The PDK used here is IHP SG13G2 with a modified .lib file: the timing, capacitance and power values were changed, while the .lef, .gds and wire RC files are unchanged. All results below are for the modified .lib, and differ from what the original PDK gives.

[src/rtl/state_uart_tx_if.sv]
// Handshake bundle for the serial readback transmitter: one parallel word
// offered with valid, taken when ready is high on the same rising edge.
interface state_uart_tx_if #(
   parameter int DATA_BITS = 8
);
   logic [DATA_BITS-1:0] data_in;
   logic                 valid;
   logic                 ready;

   // producer side drives the word, transmitter answers with ready
   modport master (output data_in, output valid, input ready);
   modport slave  (input data_in, input valid, output ready);
endinterface

[src/rtl/state_uart_tx.sv]
// Serial readback transmitter: takes one word through a valid/ready
// handshake and shifts it out as an async UART frame
// (start, data LSB first, optional parity, stop). tx is registered and
// idles high; every bit lasts exactly CLKS_PER_BIT cycles.
module state_uart_tx #(
   parameter int CLKS_PER_BIT = 16,  // >= 2
   parameter int DATA_BITS    = 8,   // 5..8
   parameter int PARITY       = 0    // 0 none, 1 even, 2 odd
) (
   input  logic              clk,
   input  logic              rst_n,
   state_uart_tx_if.slave    bus,
   output logic              tx,
   output logic              busy
);

   localparam int CYC_W = $clog2(CLKS_PER_BIT);
   localparam int BIT_W = $clog2(DATA_BITS + 1);
   localparam logic [CYC_W-1:0] CYC_LAST = CYC_W'(CLKS_PER_BIT - 1);
   localparam logic [BIT_W-1:0] BIT_LAST = BIT_W'(DATA_BITS - 1);
   localparam logic ODD = (PARITY == 2);

   typedef enum logic [2:0] {
      S_IDLE   = 3'd0,
      S_START  = 3'd1,
      S_DATA   = 3'd2,
      S_PARITY = 3'd3,
      S_STOP   = 3'd4
   } state_t;

   state_t               state_q, state_d;
   logic [DATA_BITS-1:0] shreg_q, shreg_d;
   logic [CYC_W-1:0]     cyc_q, cyc_d;
   logic [BIT_W-1:0]     bitc_q, bitc_d;
   logic                 par_q, par_d;
   logic                 tx_d;

   logic ready;
   logic accept;
   logic cyc_end;
   logic last_bit;

   assign ready    = (state_q == S_IDLE);
   assign bus.ready = ready;
   assign busy     = !ready;
   assign accept   = bus.valid && ready;
   assign cyc_end  = (cyc_q == CYC_LAST);
   assign last_bit = (bitc_q == BIT_LAST);

   // state register; reset drops any frame in flight
   always_ff @(posedge clk or negedge rst_n) begin
      if (!rst_n) state_q <= S_IDLE;
      else        state_q <= state_d;
   end

   // next state: each non-idle state lasts whole bit periods
   always_comb begin
      state_d = state_q;
      case (state_q)
         S_IDLE:   if (bus.valid) state_d = S_START;
         S_START:  if (cyc_end) state_d = S_DATA;
         S_DATA:   if (cyc_end && last_bit)
                      state_d = (PARITY != 0) ? S_PARITY : S_STOP;
         S_PARITY: if (cyc_end) state_d = S_STOP;
         S_STOP:   if (cyc_end) state_d = S_IDLE;
         default:  state_d = S_IDLE;
      endcase
   end

   // datapath next values: latch word and parity on accept, then count
   // cycles within a bit and shift after each data bit
   always_comb begin
      shreg_d = shreg_q;
      cyc_d   = cyc_q;
      bitc_d  = bitc_q;
      par_d   = par_q;
      if (accept) begin
         shreg_d = bus.data_in;
         cyc_d   = '0;
         bitc_d  = '0;
         par_d   = (^bus.data_in) ^ ODD;
      end else if (state_q != S_IDLE) begin
         cyc_d = cyc_end ? '0 : cyc_q + 1'b1;
         if (state_q == S_DATA && cyc_end) begin
            shreg_d = shreg_q >> 1;
            bitc_d  = bitc_q + 1'b1;
         end
      end
   end

   // output decode from the upcoming state so tx lands in a register
   // and falls on the very edge that accepts the word
   always_comb begin
      tx_d = 1'b1;
      case (state_d)
         S_IDLE:   tx_d = 1'b1;
         S_START:  tx_d = 1'b0;
         S_DATA:   tx_d = shreg_d[0];
         S_PARITY: tx_d = par_d;
         S_STOP:   tx_d = 1'b1;
         default:  tx_d = 1'b1;
      endcase
   end

   // datapath and serial line registers
   always_ff @(posedge clk or negedge rst_n) begin
      if (!rst_n) begin
         shreg_q <= '0;
         cyc_q   <= '0;
         bitc_q  <= '0;
         par_q   <= 1'b0;
         tx      <= 1'b1;
      end else begin
         shreg_q <= shreg_d;
         cyc_q   <= cyc_d;
         bitc_q  <= bitc_d;
         par_q   <= par_d;
         tx      <= tx_d;
      end
   end

endmodule

[src/flat_wrapper.sv]
// flat-port wrapper written by rule: the top's interface ports become plain ports
module state_uart_tx_flat 
#(
   parameter int CLKS_PER_BIT = 16,         
   parameter int DATA_BITS    = 8,          
   parameter int PARITY       = 0                            
)
  (clk, rst_n, tx, busy, bus_data_in, bus_valid, bus_ready);
  state_uart_tx_if #(.DATA_BITS(DATA_BITS)) bus_i ();
  input  logic clk;
  input  logic rst_n;
  output logic tx;
  output logic busy;
  input wire logic [$bits(bus_i.data_in)-1:0] bus_data_in;
  input wire logic [$bits(bus_i.valid)-1:0] bus_valid;
  output wire logic [$bits(bus_i.ready)-1:0] bus_ready;
  assign bus_i.data_in = bus_data_in;
  assign bus_i.valid = bus_valid;
  assign bus_ready = bus_i.ready;
  state_uart_tx #(.CLKS_PER_BIT(CLKS_PER_BIT), .DATA_BITS(DATA_BITS), .PARITY(PARITY)) u_core (.clk(clk), .rst_n(rst_n), .bus(bus_i), .tx(tx), .busy(busy));
endmodule
[config.mk]
export PLATFORM = ihp-sg13g2
export DESIGN_NAME = state_uart_tx_flat
export DESIGN_NICKNAME = d
export VERILOG_FILES = /design/src/rtl/state_uart_tx_if.sv /design/src/rtl/state_uart_tx.sv /design/src/flat_wrapper.sv
export SDC_FILE = /design/constraint.sdc
export NUM_CORES = 1
export LEC_CHECK = 0
export BUFFER_PORTS_ARGS = -buffer_cell sg13g2_buf_2
export CAP_MARGIN = 0
export CORE_AREA = 18 18 81 84
export CTS_BUF_LIST = sg13g2_buf_4 sg13g2_buf_8
export CTS_CLUSTER_SIZE = 7
export DETAILED_ROUTE_END_ITERATION = 10
export DIE_AREA = 0 0 99 102
export LIB_FILES = /design/modified/sg13g2_stdcell_typ_1p20V_25C.lib
export PLACE_DENSITY = 0.73
export SETUP_SLACK_MARGIN = 0.5
export SKIP_CTS_REPAIR_TIMING = 1
export SKIP_LAST_GASP = 1
export SYNTH_ARGS = -nofsm -noshare
export SYNTH_HDL_FRONTEND = slang
export SYNTH_SLANG_ARGS = --single-unit
[constraint.sdc]
create_clock -name clk -period 3.45 [get_ports clk]
set_clock_uncertainty 0.05 [all_clocks]
set_input_delay 1.035 -clock clk [delete_from_list [all_inputs] [get_ports clk]]
set_output_delay 1.035 -clock clk [all_outputs]
set_load 0.02 [all_outputs]
[ihp-sg13g2_excerpts/config.mk]
# From ihp-sg13g2/config.mk (excerpt)
# A value set with ?= is a default, which the design's own settings replace.
export DONT_USE_CELLS += \
sg13g2_lgcp_1 \
sg13g2_sighold \
sg13g2_slgcp_1 \
sg13g2_dfrbp_2
export CORE_MARGIN ?= 17.5
export PLACE_DENSITY ?= 0.65
export MIN_ROUTING_LAYER    ?= Metal2
export MAX_ROUTING_LAYER    ?= Metal5
[ihp-sg13g2_excerpts/tech.lef]
# From ihp-sg13g2/lef/sg13g2_tech.lef (excerpt)
LAYER Metal2
  TYPE ROUTING ;
  DIRECTION VERTICAL ;
  PITCH 0.48 ;
  WIDTH 0.20 ;
END Metal2
LAYER Metal3
  TYPE ROUTING ;
  DIRECTION HORIZONTAL ;
  PITCH 0.42 ;
  WIDTH 0.20 ;
END Metal3
LAYER Metal4
  TYPE ROUTING ;
  DIRECTION VERTICAL ;
  PITCH 0.48 ;
  WIDTH 0.20 ;
END Metal4
LAYER Metal5
  TYPE ROUTING ;
  DIRECTION HORIZONTAL ;
  PITCH 0.42 ;
  WIDTH 0.20 ;
END Metal5
# From ihp-sg13g2/lef/sg13g2_stdcell.lef (excerpt)
SITE CoreSite
  CLASS CORE ;
  SIZE 0.48 BY 3.78 ;
END CoreSite
[ihp-sg13g2_excerpts/setRC.tcl]
# From ihp-sg13g2/setRC.tcl (excerpt)
# Resistance in kohm and capacitance in pF, per um of wire. Final timing uses extracted values instead.
set_layer_rc -layer Metal2 -resistance 2.53519E-03 -capacitance 1.69121E-04
set_layer_rc -layer Metal3 -resistance 1.54329E-03 -capacitance 1.82832E-04
set_layer_rc -layer Metal4 -resistance 6.31424E-04 -capacitance 1.66454E-04
set_layer_rc -layer Metal5 -resistance 6.84051E-04 -capacitance 8.57431E-05
set_wire_rc -signal -resistance 2.07259E-03 -capacitance 1.73072E-04
set_wire_rc -clock -resistance 2.48603E-03 -capacitance 1.44812E-04
[ihp-sg13g2_excerpts/modified/cells.lib]
/* Modified .lib (not the original IHP SG13G2 values) */
/* An excerpt, not the whole library; the values are the modified ones that the flow read. It holds,
   for a selection of cell families, the type with the most instances after synthesis. Some cells of
   the worst setup path after synthesis are included. Delay tables are given for some arcs of that
   path, cut to the rows and columns near its slews and loads. Further tables are examples, with
   their first few index points only. Everything else is left out. */
/* /design/modified/sg13g2_stdcell_typ_1p20V_25C.lib (modified) */
library (sg13g2_stdcell_typ_1p20V_25C) {
  delay_model : table_lookup;
  capacitive_load_unit (1,pf);
  leakage_power_unit : "1pW";
  time_unit : "1ns";
  voltage_unit : "1V";
  nom_voltage : 1.2;
  power_lut_template (POWER_7x7ds1) {
    variable_1 : input_transition_time;
    variable_2 : total_output_net_capacitance;
  }
  lu_table_template (TIMING_DELAY_7x7ds1) {
    variable_1 : input_net_transition;
    variable_2 : total_output_net_capacitance;
  }
  power_lut_template (passive_POWER_7x1ds1) {
    variable_1 : input_transition_time;
  }
  cell (sg13g2_a22oi_1) {
    area : 10.8486;
    cell_leakage_power : 147.197;
    pin (Y) {
      direction : "output";
      function : "!((A1*A2)+(B1*B2))";
      timing () {
        related_pin : "A1";
        timing_sense : negative_unate;
        timing_type : combinational;
        cell_rise (TIMING_DELAY_7x7ds1) {
          index_1 ("0.0186, 0.0966");
          index_2 ("0.001, 0.0234");
          values ( \
            "0.0697571, 0.23936", \
            "0.105816, 0.282324" \
          );
        }
      }
    }
    pin (A1) {
      direction : "input";
      capacitance : 0.0033519;
    }
    pin (A2) {
      direction : "input";
      capacitance : 0.00334335;
    }
    pin (B1) {
      direction : "input";
      capacitance : 0.0032809;
    }
    pin (B2) {
      direction : "input";
      capacitance : 0.00325662;
    }
  }
  cell (sg13g2_and2_1) {
    area : 9.072;
    cell_leakage_power : 116.969;
    pin (X) {
      direction : "output";
      function : "(A*B)";
      timing () {
        related_pin : "A";
        timing_sense : positive_unate;
        timing_type : combinational;
        cell_rise (TIMING_DELAY_7x7ds1) {
          index_1 ("0.0186, 0.0966, 0.174");
          index_2 ("0.001, 0.0234, 0.039");
          values ( \
            "0.0755791, 0.153993, 0.203815", \
            "0.112275, 0.191799, 0.241534", \
            "0.136357, 0.216822, 0.266815" \
          );
        }
      }
    }
    pin (A) {
      direction : "input";
      capacitance : 0.00261884;
    }
    pin (B) {
      direction : "input";
      capacitance : 0.0026122;
    }
  }
  cell (sg13g2_buf_4) {
    area : 14.5152;
    cell_leakage_power : 337.354;
    pin (X) {
      direction : "output";
      function : "A";
      timing () {
        related_pin : "A";
        timing_sense : positive_unate;
        timing_type : combinational;
        cell_rise (TIMING_DELAY_7x7ds1) {
          index_1 ("0.0186, 0.0966, 0.174");
          index_2 ("0.001, 0.0936, 0.156");
          values ( \
            "0.0765317, 0.15819, 0.205734", \
            "0.121567, 0.204502, 0.251799", \
            "0.153435, 0.239041, 0.286155" \
          );
        }
      }
    }
    pin (A) {
      direction : "input";
      capacitance : 0.00433152;
    }
  }
  cell (sg13g2_dfrbpq_1) {
    area : 48.9888;
    cell_leakage_power : 735.143;
    pin (Q) {
      direction : "output";
      function : "IQ";
      timing () {
        related_pin : "CLK";
        timing_sense : non_unate;
        timing_type : rising_edge;
        cell_fall (TIMING_DELAY_7x7ds1) {
          index_1 ("0.0186, 0.0966");
          index_2 ("0.0234, 0.039");
          values ( \
            "0.221665, 0.258355", \
            "0.261664, 0.298499" \
          );
        }
      }
    }
    pin (CLK) {
      direction : "input";
      capacitance : 0.00246502;
      internal_power () {
        rise_power (passive_POWER_7x1ds1) {
          index_1 ("0.0186, 0.0966");
          values ( \
            "0.0119305, 0.0115133" \
          );
        }
      }
    }
    pin (D) {
      direction : "input";
      capacitance : 0.00126346;
    }
    pin (RESET_B) {
      direction : "input";
      capacitance : 0.00452713;
    }
    ff (IQ,IQN) {
      clear : "RESET_B'";
      clocked_on : "CLK";
      next_state : "D";
    }
  }
  cell (sg13g2_inv_1) {
    area : 5.4432;
    cell_leakage_power : 84.4243;
    pin (Y) {
      direction : "output";
      function : "!(A)";
    }
    pin (A) {
      direction : "input";
      capacitance : 0.00255203;
    }
  }
  cell (sg13g2_inv_4) {
    area : 10.8864;
    pin (Y) {
      direction : "output";
      function : "!(A)";
      timing () {
        related_pin : "A";
        timing_sense : negative_unate;
        timing_type : combinational;
        cell_rise (TIMING_DELAY_7x7ds1) {
          index_1 ("0.0966, 0.174");
          index_2 ("0.001, 0.0936, 0.156");
          values ( \
            "0.0478416, 0.195309, 0.264741", \
            "0.0584752, 0.246924, 0.324701" \
          );
        }
      }
    }
    pin (A) {
      direction : "input";
      capacitance : 0.00998678;
    }
  }
  cell (sg13g2_mux2_1) {
    area : 18.144;
    cell_leakage_power : 266.046;
    pin (X) {
      direction : "output";
      function : "(!S*A0)+(S*A1)";
      timing () {
        related_pin : "A0";
        timing_sense : positive_unate;
        timing_type : combinational;
        cell_rise (TIMING_DELAY_7x7ds1) {
          index_1 ("0.0186, 0.0966, 0.174");
          index_2 ("0.001, 0.0234");
          values ( \
            "0.112756, 0.213546", \
            "0.163441, 0.264706", \
            "0.197932, 0.300472" \
          );
        }
      }
    }
    pin (A0) {
      direction : "input";
      capacitance : 0.00278055;
    }
    pin (A1) {
      direction : "input";
      capacitance : 0.00288461;
    }
    pin (S) {
      direction : "input";
      capacitance : 0.00505031;
    }
  }
  cell (sg13g2_nand2_1) {
    area : 7.2576;
    cell_leakage_power : 105.619;
    pin (Y) {
      direction : "output";
      function : "!(A*B)";
      timing () {
        related_pin : "A";
        timing_sense : negative_unate;
        timing_type : combinational;
        cell_rise (TIMING_DELAY_7x7ds1) {
          index_1 ("0.0186, 0.0966, 0.174");
          index_2 ("0.001, 0.0234");
          values ( \
            "0.0338498, 0.129422", \
            "0.0651213, 0.192974", \
            "0.0807272, 0.243329" \
          );
        }
      }
    }
    pin (A) {
      direction : "input";
      capacitance : 0.00225103;
    }
    pin (B) {
      direction : "input";
      capacitance : 0.00232293;
    }
  }
  cell (sg13g2_nor2_1) {
    area : 7.2576;
    cell_leakage_power : 72.9727;
    pin (Y) {
      direction : "output";
      function : "!(A+B)";
      timing () {
        related_pin : "A";
        timing_sense : negative_unate;
        timing_type : combinational;
        cell_rise (TIMING_DELAY_7x7ds1) {
          index_1 ("0.0186, 0.0966");
          index_2 ("0.001, 0.0234, 0.039");
          values ( \
            "0.0641803, 0.264563, 0.401925", \
            "0.100384, 0.312181, 0.450005" \
          );
        }
      }
    }
    pin (A) {
      direction : "input";
      capacitance : 0.00231092;
    }
    pin (B) {
      direction : "input";
      capacitance : 0.00221849;
    }
  }
  cell (sg13g2_o21ai_1) {
    area : 9.072;
    cell_leakage_power : 100.046;
    pin (Y) {
      direction : "output";
      function : "!((A1+A2)*B1)";
      timing () {
        related_pin : "A1";
        timing_sense : negative_unate;
        timing_type : combinational;
        cell_rise (TIMING_DELAY_7x7ds1) {
          index_1 ("0.0186, 0.0966, 0.174");
          index_2 ("0.001, 0.0234, 0.039");
          values ( \
            "0.0835519, 0.279534, 0.41373", \
            "0.119185, 0.32004, 0.45459", \
            "0.142355, 0.354706, 0.489749" \
          );
        }
      }
      internal_power () {
        related_pin : "B1";
        rise_power (POWER_7x7ds1) {
          index_1 ("0.0186, 0.0966");
          index_2 ("0.001, 0.0234, 0.039");
          values ( \
            "0.00150174, 0.00195714, 0.00195038", \
            "0.00136574, 0.00174785, 0.0017824" \
          );
        }
      }
    }
    pin (A1) {
      direction : "input";
      capacitance : 0.00310183;
    }
    pin (A2) {
      direction : "input";
      capacitance : 0.00307335;
    }
    pin (B1) {
      direction : "input";
      capacitance : 0.00295286;
    }
  }
  cell (sg13g2_or2_1) {
    area : 9.072;
    cell_leakage_power : 117.193;
    pin (X) {
      direction : "output";
      function : "(A+B)";
    }
    pin (A) {
      direction : "input";
      capacitance : 0.00246875;
    }
    pin (B) {
      direction : "input";
      capacitance : 0.00229712;
    }
  }
  cell (sg13g2_or3_2) {
    area : 14.5152;
    pin (X) {
      direction : "output";
      function : "(A+B+C)";
      timing () {
        related_pin : "B";
        timing_sense : positive_unate;
        timing_type : combinational;
        cell_fall (TIMING_DELAY_7x7ds1) {
          index_1 ("0.0186, 0.0966, 0.174");
          index_2 ("0.001, 0.0468");
          values ( \
            "0.22553, 0.351942", \
            "0.265421, 0.392289", \
            "0.298248, 0.425988" \
          );
        }
      }
    }
    pin (A) {
      direction : "input";
      capacitance : 0.00258569;
    }
    pin (B) {
      direction : "input";
      capacitance : 0.00252154;
    }
    pin (C) {
      direction : "input";
      capacitance : 0.00239671;
    }
  }
  cell (sg13g2_xnor2_1) {
    area : 14.5152;
    cell_leakage_power : 268.778;
    pin (Y) {
      direction : "output";
      function : "!(A^B)";
      timing () {
        related_pin : "A";
        timing_sense : non_unate;
        timing_type : combinational;
        cell_rise (TIMING_DELAY_7x7ds1) {
          index_1 ("0.0186, 0.0966, 0.174");
          index_2 ("0.001, 0.0234");
          values ( \
            "0.0620116, 0.212513", \
            "0.0934091, 0.249185", \
            "0.112914, 0.280858" \
          );
        }
      }
      internal_power () {
        related_pin : "B";
        rise_power (POWER_7x7ds1) {
          index_1 ("0.0186, 0.0966");
          index_2 ("0.001, 0.0234");
          values ( \
            "0.00723874, 0.00720866", \
            "0.0069319, 0.00707536" \
          );
        }
      }
    }
    pin (A) {
      direction : "input";
      capacitance : 0.00607153;
    }
    pin (B) {
      direction : "input";
      capacitance : 0.00549537;
    }
  }
}
The following results are with the modified .lib, not the original.
== Use of the excerpt's cells after synthesis ==
{| class="wikitable"
|+ Cells by type
! cell type !! number !! total area (sq um)
|-
| dfrbpq_1 || 21 || 1028.8
|-
| o21ai_1 || 16 || 145.2
|-
| xnor2_1 || 11 || 159.7
|-
| inv_1 || 11 || 59.9
|-
| a22oi_1 || 7 || 75.9
|-
| nor2_1 || 6 || 43.5
|-
| nand2_1 || 5 || 36.3
|-
| and2_1 || 4 || 36.3
|-
| buf_4 || 3 || 43.5
|-
| mux2_1 || 2 || 36.3
|-
| or2_1 || 2 || 18.1
|-
| or3_2 || 1 || 14.5
|-
| inv_4 || 1 || 10.9
|-
| other types (13) || 28 || 306.6
|-
| total || 118 || 2015.5
|}

== Slew, load and delay along the worst setup path after synthesis ==
Ideal clock, no wire load.

* Path type: register -> output
* Clock arrival at the launching flip-flop: 0.0000 ns

{| class="wikitable"
|+ Arcs
! cell type !! timing arc !! transitions !! input slew (ns) !! fanout !! load (pF) !! arc delay (ns)
|-
| dfrbpq_1 || CLK to Q || rise to fall || 0.0000 || 9 || 0.0258 || 0.2177
|-
| or3_2 || B to X || fall to fall || 0.0909 || 5 || 0.0364 || 0.3606
|-
| inv_4 || A to Y || fall to rise || 0.1300 || 5 || 0.0313 || 0.1065
|}

* Arrival time: 0.6849 ns
* Data required time: 2.3650 ns
* Setup slack: 1.6801 ns

The following results are with the modified .lib, not the original.
==> results.toml <==
[global_routing]
grt.total_usage_pct = 4.714
first_global_vias = 923
grt_max_degree = 9
grt-ovfl-total = 0
antenna_found_initial = 0
grt_pass1_wl_um = 5148

[yosys]
synth_nets = 129
synth_seq_area_share_pct = 51.04
synth_warnings = 1
syn_inst = 118
syn_area_per_cell_um2 = 17.08
yosys_register_bits = 21
synth_area_um2 = 2016
ys_types = 26

[sta]
hold_viol_final = 0
relSlewSlack_pct = 74.75
fmax_mhz = 482.8
tightest_slew_ns = 0.6332
rsz0062_at_grt = "no"
drv_fanout = 0
whs_ns = 0.3086
slew_viol_final = 0
fin_crit_sh_pct = 60.03
setup_viol = 0
period_needed_ns = 2.071
setup_tns_ns = 0

[floorplanning]
ios = 14
num_rows = 17
nWellTaps = 0
die_w_um = 99
core_area_um2 = 4010
die_area_um2 = 10100
die_h_um = 102
start_util_pct = 50.27

[pwr]
power_w = 0.0008211
peakVddDrop_mv = 5.002
power.density_nw_per_um2 = 371.2
leakagePower_nw = 135.8

[routing]
wl_per_cell_um = 21.64
drc_errors = 0
vias = 892
routed_wl_um = 3051
first_iter_violations = 32
vias_per_cell = 6.326
ant_nets = 0
first_pass_iters = 4

[placed_design]
dp.final_hpwl_um = 2341
dpl_cell_area_um2 = 2123
place_congestion = 0.4903
place.port_buffers = 13

[cts]
cts.sinks = 21
cts_buffer_depth = 2
numCtsBuffers = 5
clock_latency_ns = 0.21
cts_tree = "built"
htree_levels = 2
cts-root-buf = "buf_4"
cts.clk_slew.worst_paths_ns = 0.04

[critical_path]
crit_type = "reg -> out"
crit_buf_inv = 2
crit_chain = "or3_2, inv_4, buf_2"
cp-start-kind = "flip-flop"
cp.arrival_ns = 0.99
reg2reg_slack_ns = 1.45
crit_path_max_incr_delay_ns = 0.33
critPathCaptureType = "output pin"
required_ns = 2.36
cp_slowest_cell = "or3_2"
cp_max_fo = 8
cpLargestDelayFamily = "simple AND/OR/NAND/NOR gates"

[job]
maxCapViolCount = 0

[final_layout]
final_nets = 151
diodes = 0
fillCellCount = 225
drive_gt1_share_pct = 16.31
synthToLayoutAreaGrowth_pct = 9.721
finish.instance_area_um2 = 2212

[outcome]
outcome = "finished, final reports clean"

[hold_path]
hp-class = "reg -> reg"
## per-stage QoR
step	util, %	worst slack, ns	cells
3_3_place_gp	52.94	1.506	133
3_5_place_dp	52.94	1.437	133
5_1_grt	55.16	1.290	141
2_1_floorplan	-	1.680	118
4_1_cts	55.16	1.363	141
6_report	55.16	1.379	141
## logic make-up (layout without fill, tap and decap cells)
logic type	count (synthesis)	count (layout)	synth area share, %
buffers and inverters	17	40	6.572
and+or+nand+nor	36	36	17.55
DFF	21	21	51.04
AOI/OAI and AO/OA	31	31	15.11
muxes	2	2	1.800
xor gates and xnor gates	11	11	7.922
## synthesized netlist by cell type (all sizes together)
cell | instances | area (um2)
nor3 | 2 | 25.40
nand4 | 2 | 21.77
mux2 | 2 | 36.29
nand3b | 1 | 12.70
dfrbpq | 21 | 1029
nand2b | 1 | 14.52
and4 | 1 | 14.52
xnor2 | 11 | 159.7
nor2 | 6 | 43.55
a22oi | 7 | 75.94
nor2b | 4 | 36.29
inv | 12 | 70.76
or2 | 2 | 18.14
nor4 | 3 | 43.55
o21ai | 16 | 145.2
a21o | 3 | 38.10
nand2 | 5 | 36.29
buf | 5 | 61.69
or3 | 1 | 14.52
and2 | 4 | 36.29
nand3 | 4 | 36.29
a21oi | 5 | 45.36
## per-layer routing
layer,wire [um],share of wire (%),up-vias,GRT usage [%]
Metal5,0,0,-,0
Metal4,65,2.1,0,0.1881
Metal1,-,-,462,-
Metal3,1429,47,17,8.250
Metal2,1556,51,413,10.63
## flip-flops by register name, summed over array words and instances (netlist names)
register        flops
u_core.shreg_q      8
u_core.bitc_q       4
u_core.cyc_q        4
u_core.state_q      3
u_core.par_q        1
u_core.tx           1
## final cells by class
cell class | instances | area [um2] | share of cell area, %
Timing Repair Buffer | 20 | 168.7 | 7.629
Sequential cell | 21 | 1029 | 46.51
Inverter | 12 | 70.76 | 3.199
Multi-Input combinational cell | 80 | 854.6 | 38.64
Clock inverter | 3 | 16.33 | 0.7383
Clock buffer | 5 | 72.58 | 3.281
## worst paths after layout
path,to,startpoint,depth (start not counted)
worst max-delay path,bus_ready,u_core.state_q[1],3
worst min-delay path,u_core.cyc_q[3],u_core.cyc_q[3],1
worst max register to register,u_core.shreg_q[4],u_core.cyc_q[2],5
worst min register to register,u_core.cyc_q[3],u_core.cyc_q[3],1
max in group asynchronous,u_core.cyc_q[1],rst_n,3
min in group asynchronous,u_core.shreg_q[0],rst_n,1
## cell usage in the layout (no fill, tap or decap), types with 4 or more instances in the layout
| cell type | synthesis | layout |
|---|---|---|
| dfrbpq_1 | 21 | 21 |
| a22oi_1 | 7 | 7 |
| xnor2_1 | 11 | 11 |
| o21ai_1 | 16 | 16 |
| buf_2 | 2 | 13 |
| nand3_1 | 4 | 4 |
| nor2_1 | 6 | 6 |
| inv_1 | 11 | 14 |
| nand2_1 | 5 | 5 |
| buf_1 | 0 | 7 |
| and2_1 | 4 | 4 |
| buf_4 | 3 | 5 |
| a21oi_1 | 5 | 5 |
| nor2b_1 | 4 | 4 |
## worst register-to-register path: cells and delay by family, from the launching register on
family | cells | stage delay [ns]
buf+inv | 1 | 0.25
flops | 1 | 0.25
simple gates | 3 | 1.20
compound gates | 1 | 0.12
## power by group
| group | switching, W | internal, W |
|---|---|---|
| Clock | 0.0000542 | 0.0000567 |
| Sequential | 0.0000453 | 0.000495 |
| Combinational | 0.0000931 | 0.0000768 |
| Total | 0.000193 | 0.000628 |
Power figures use the tool's default switching activity.
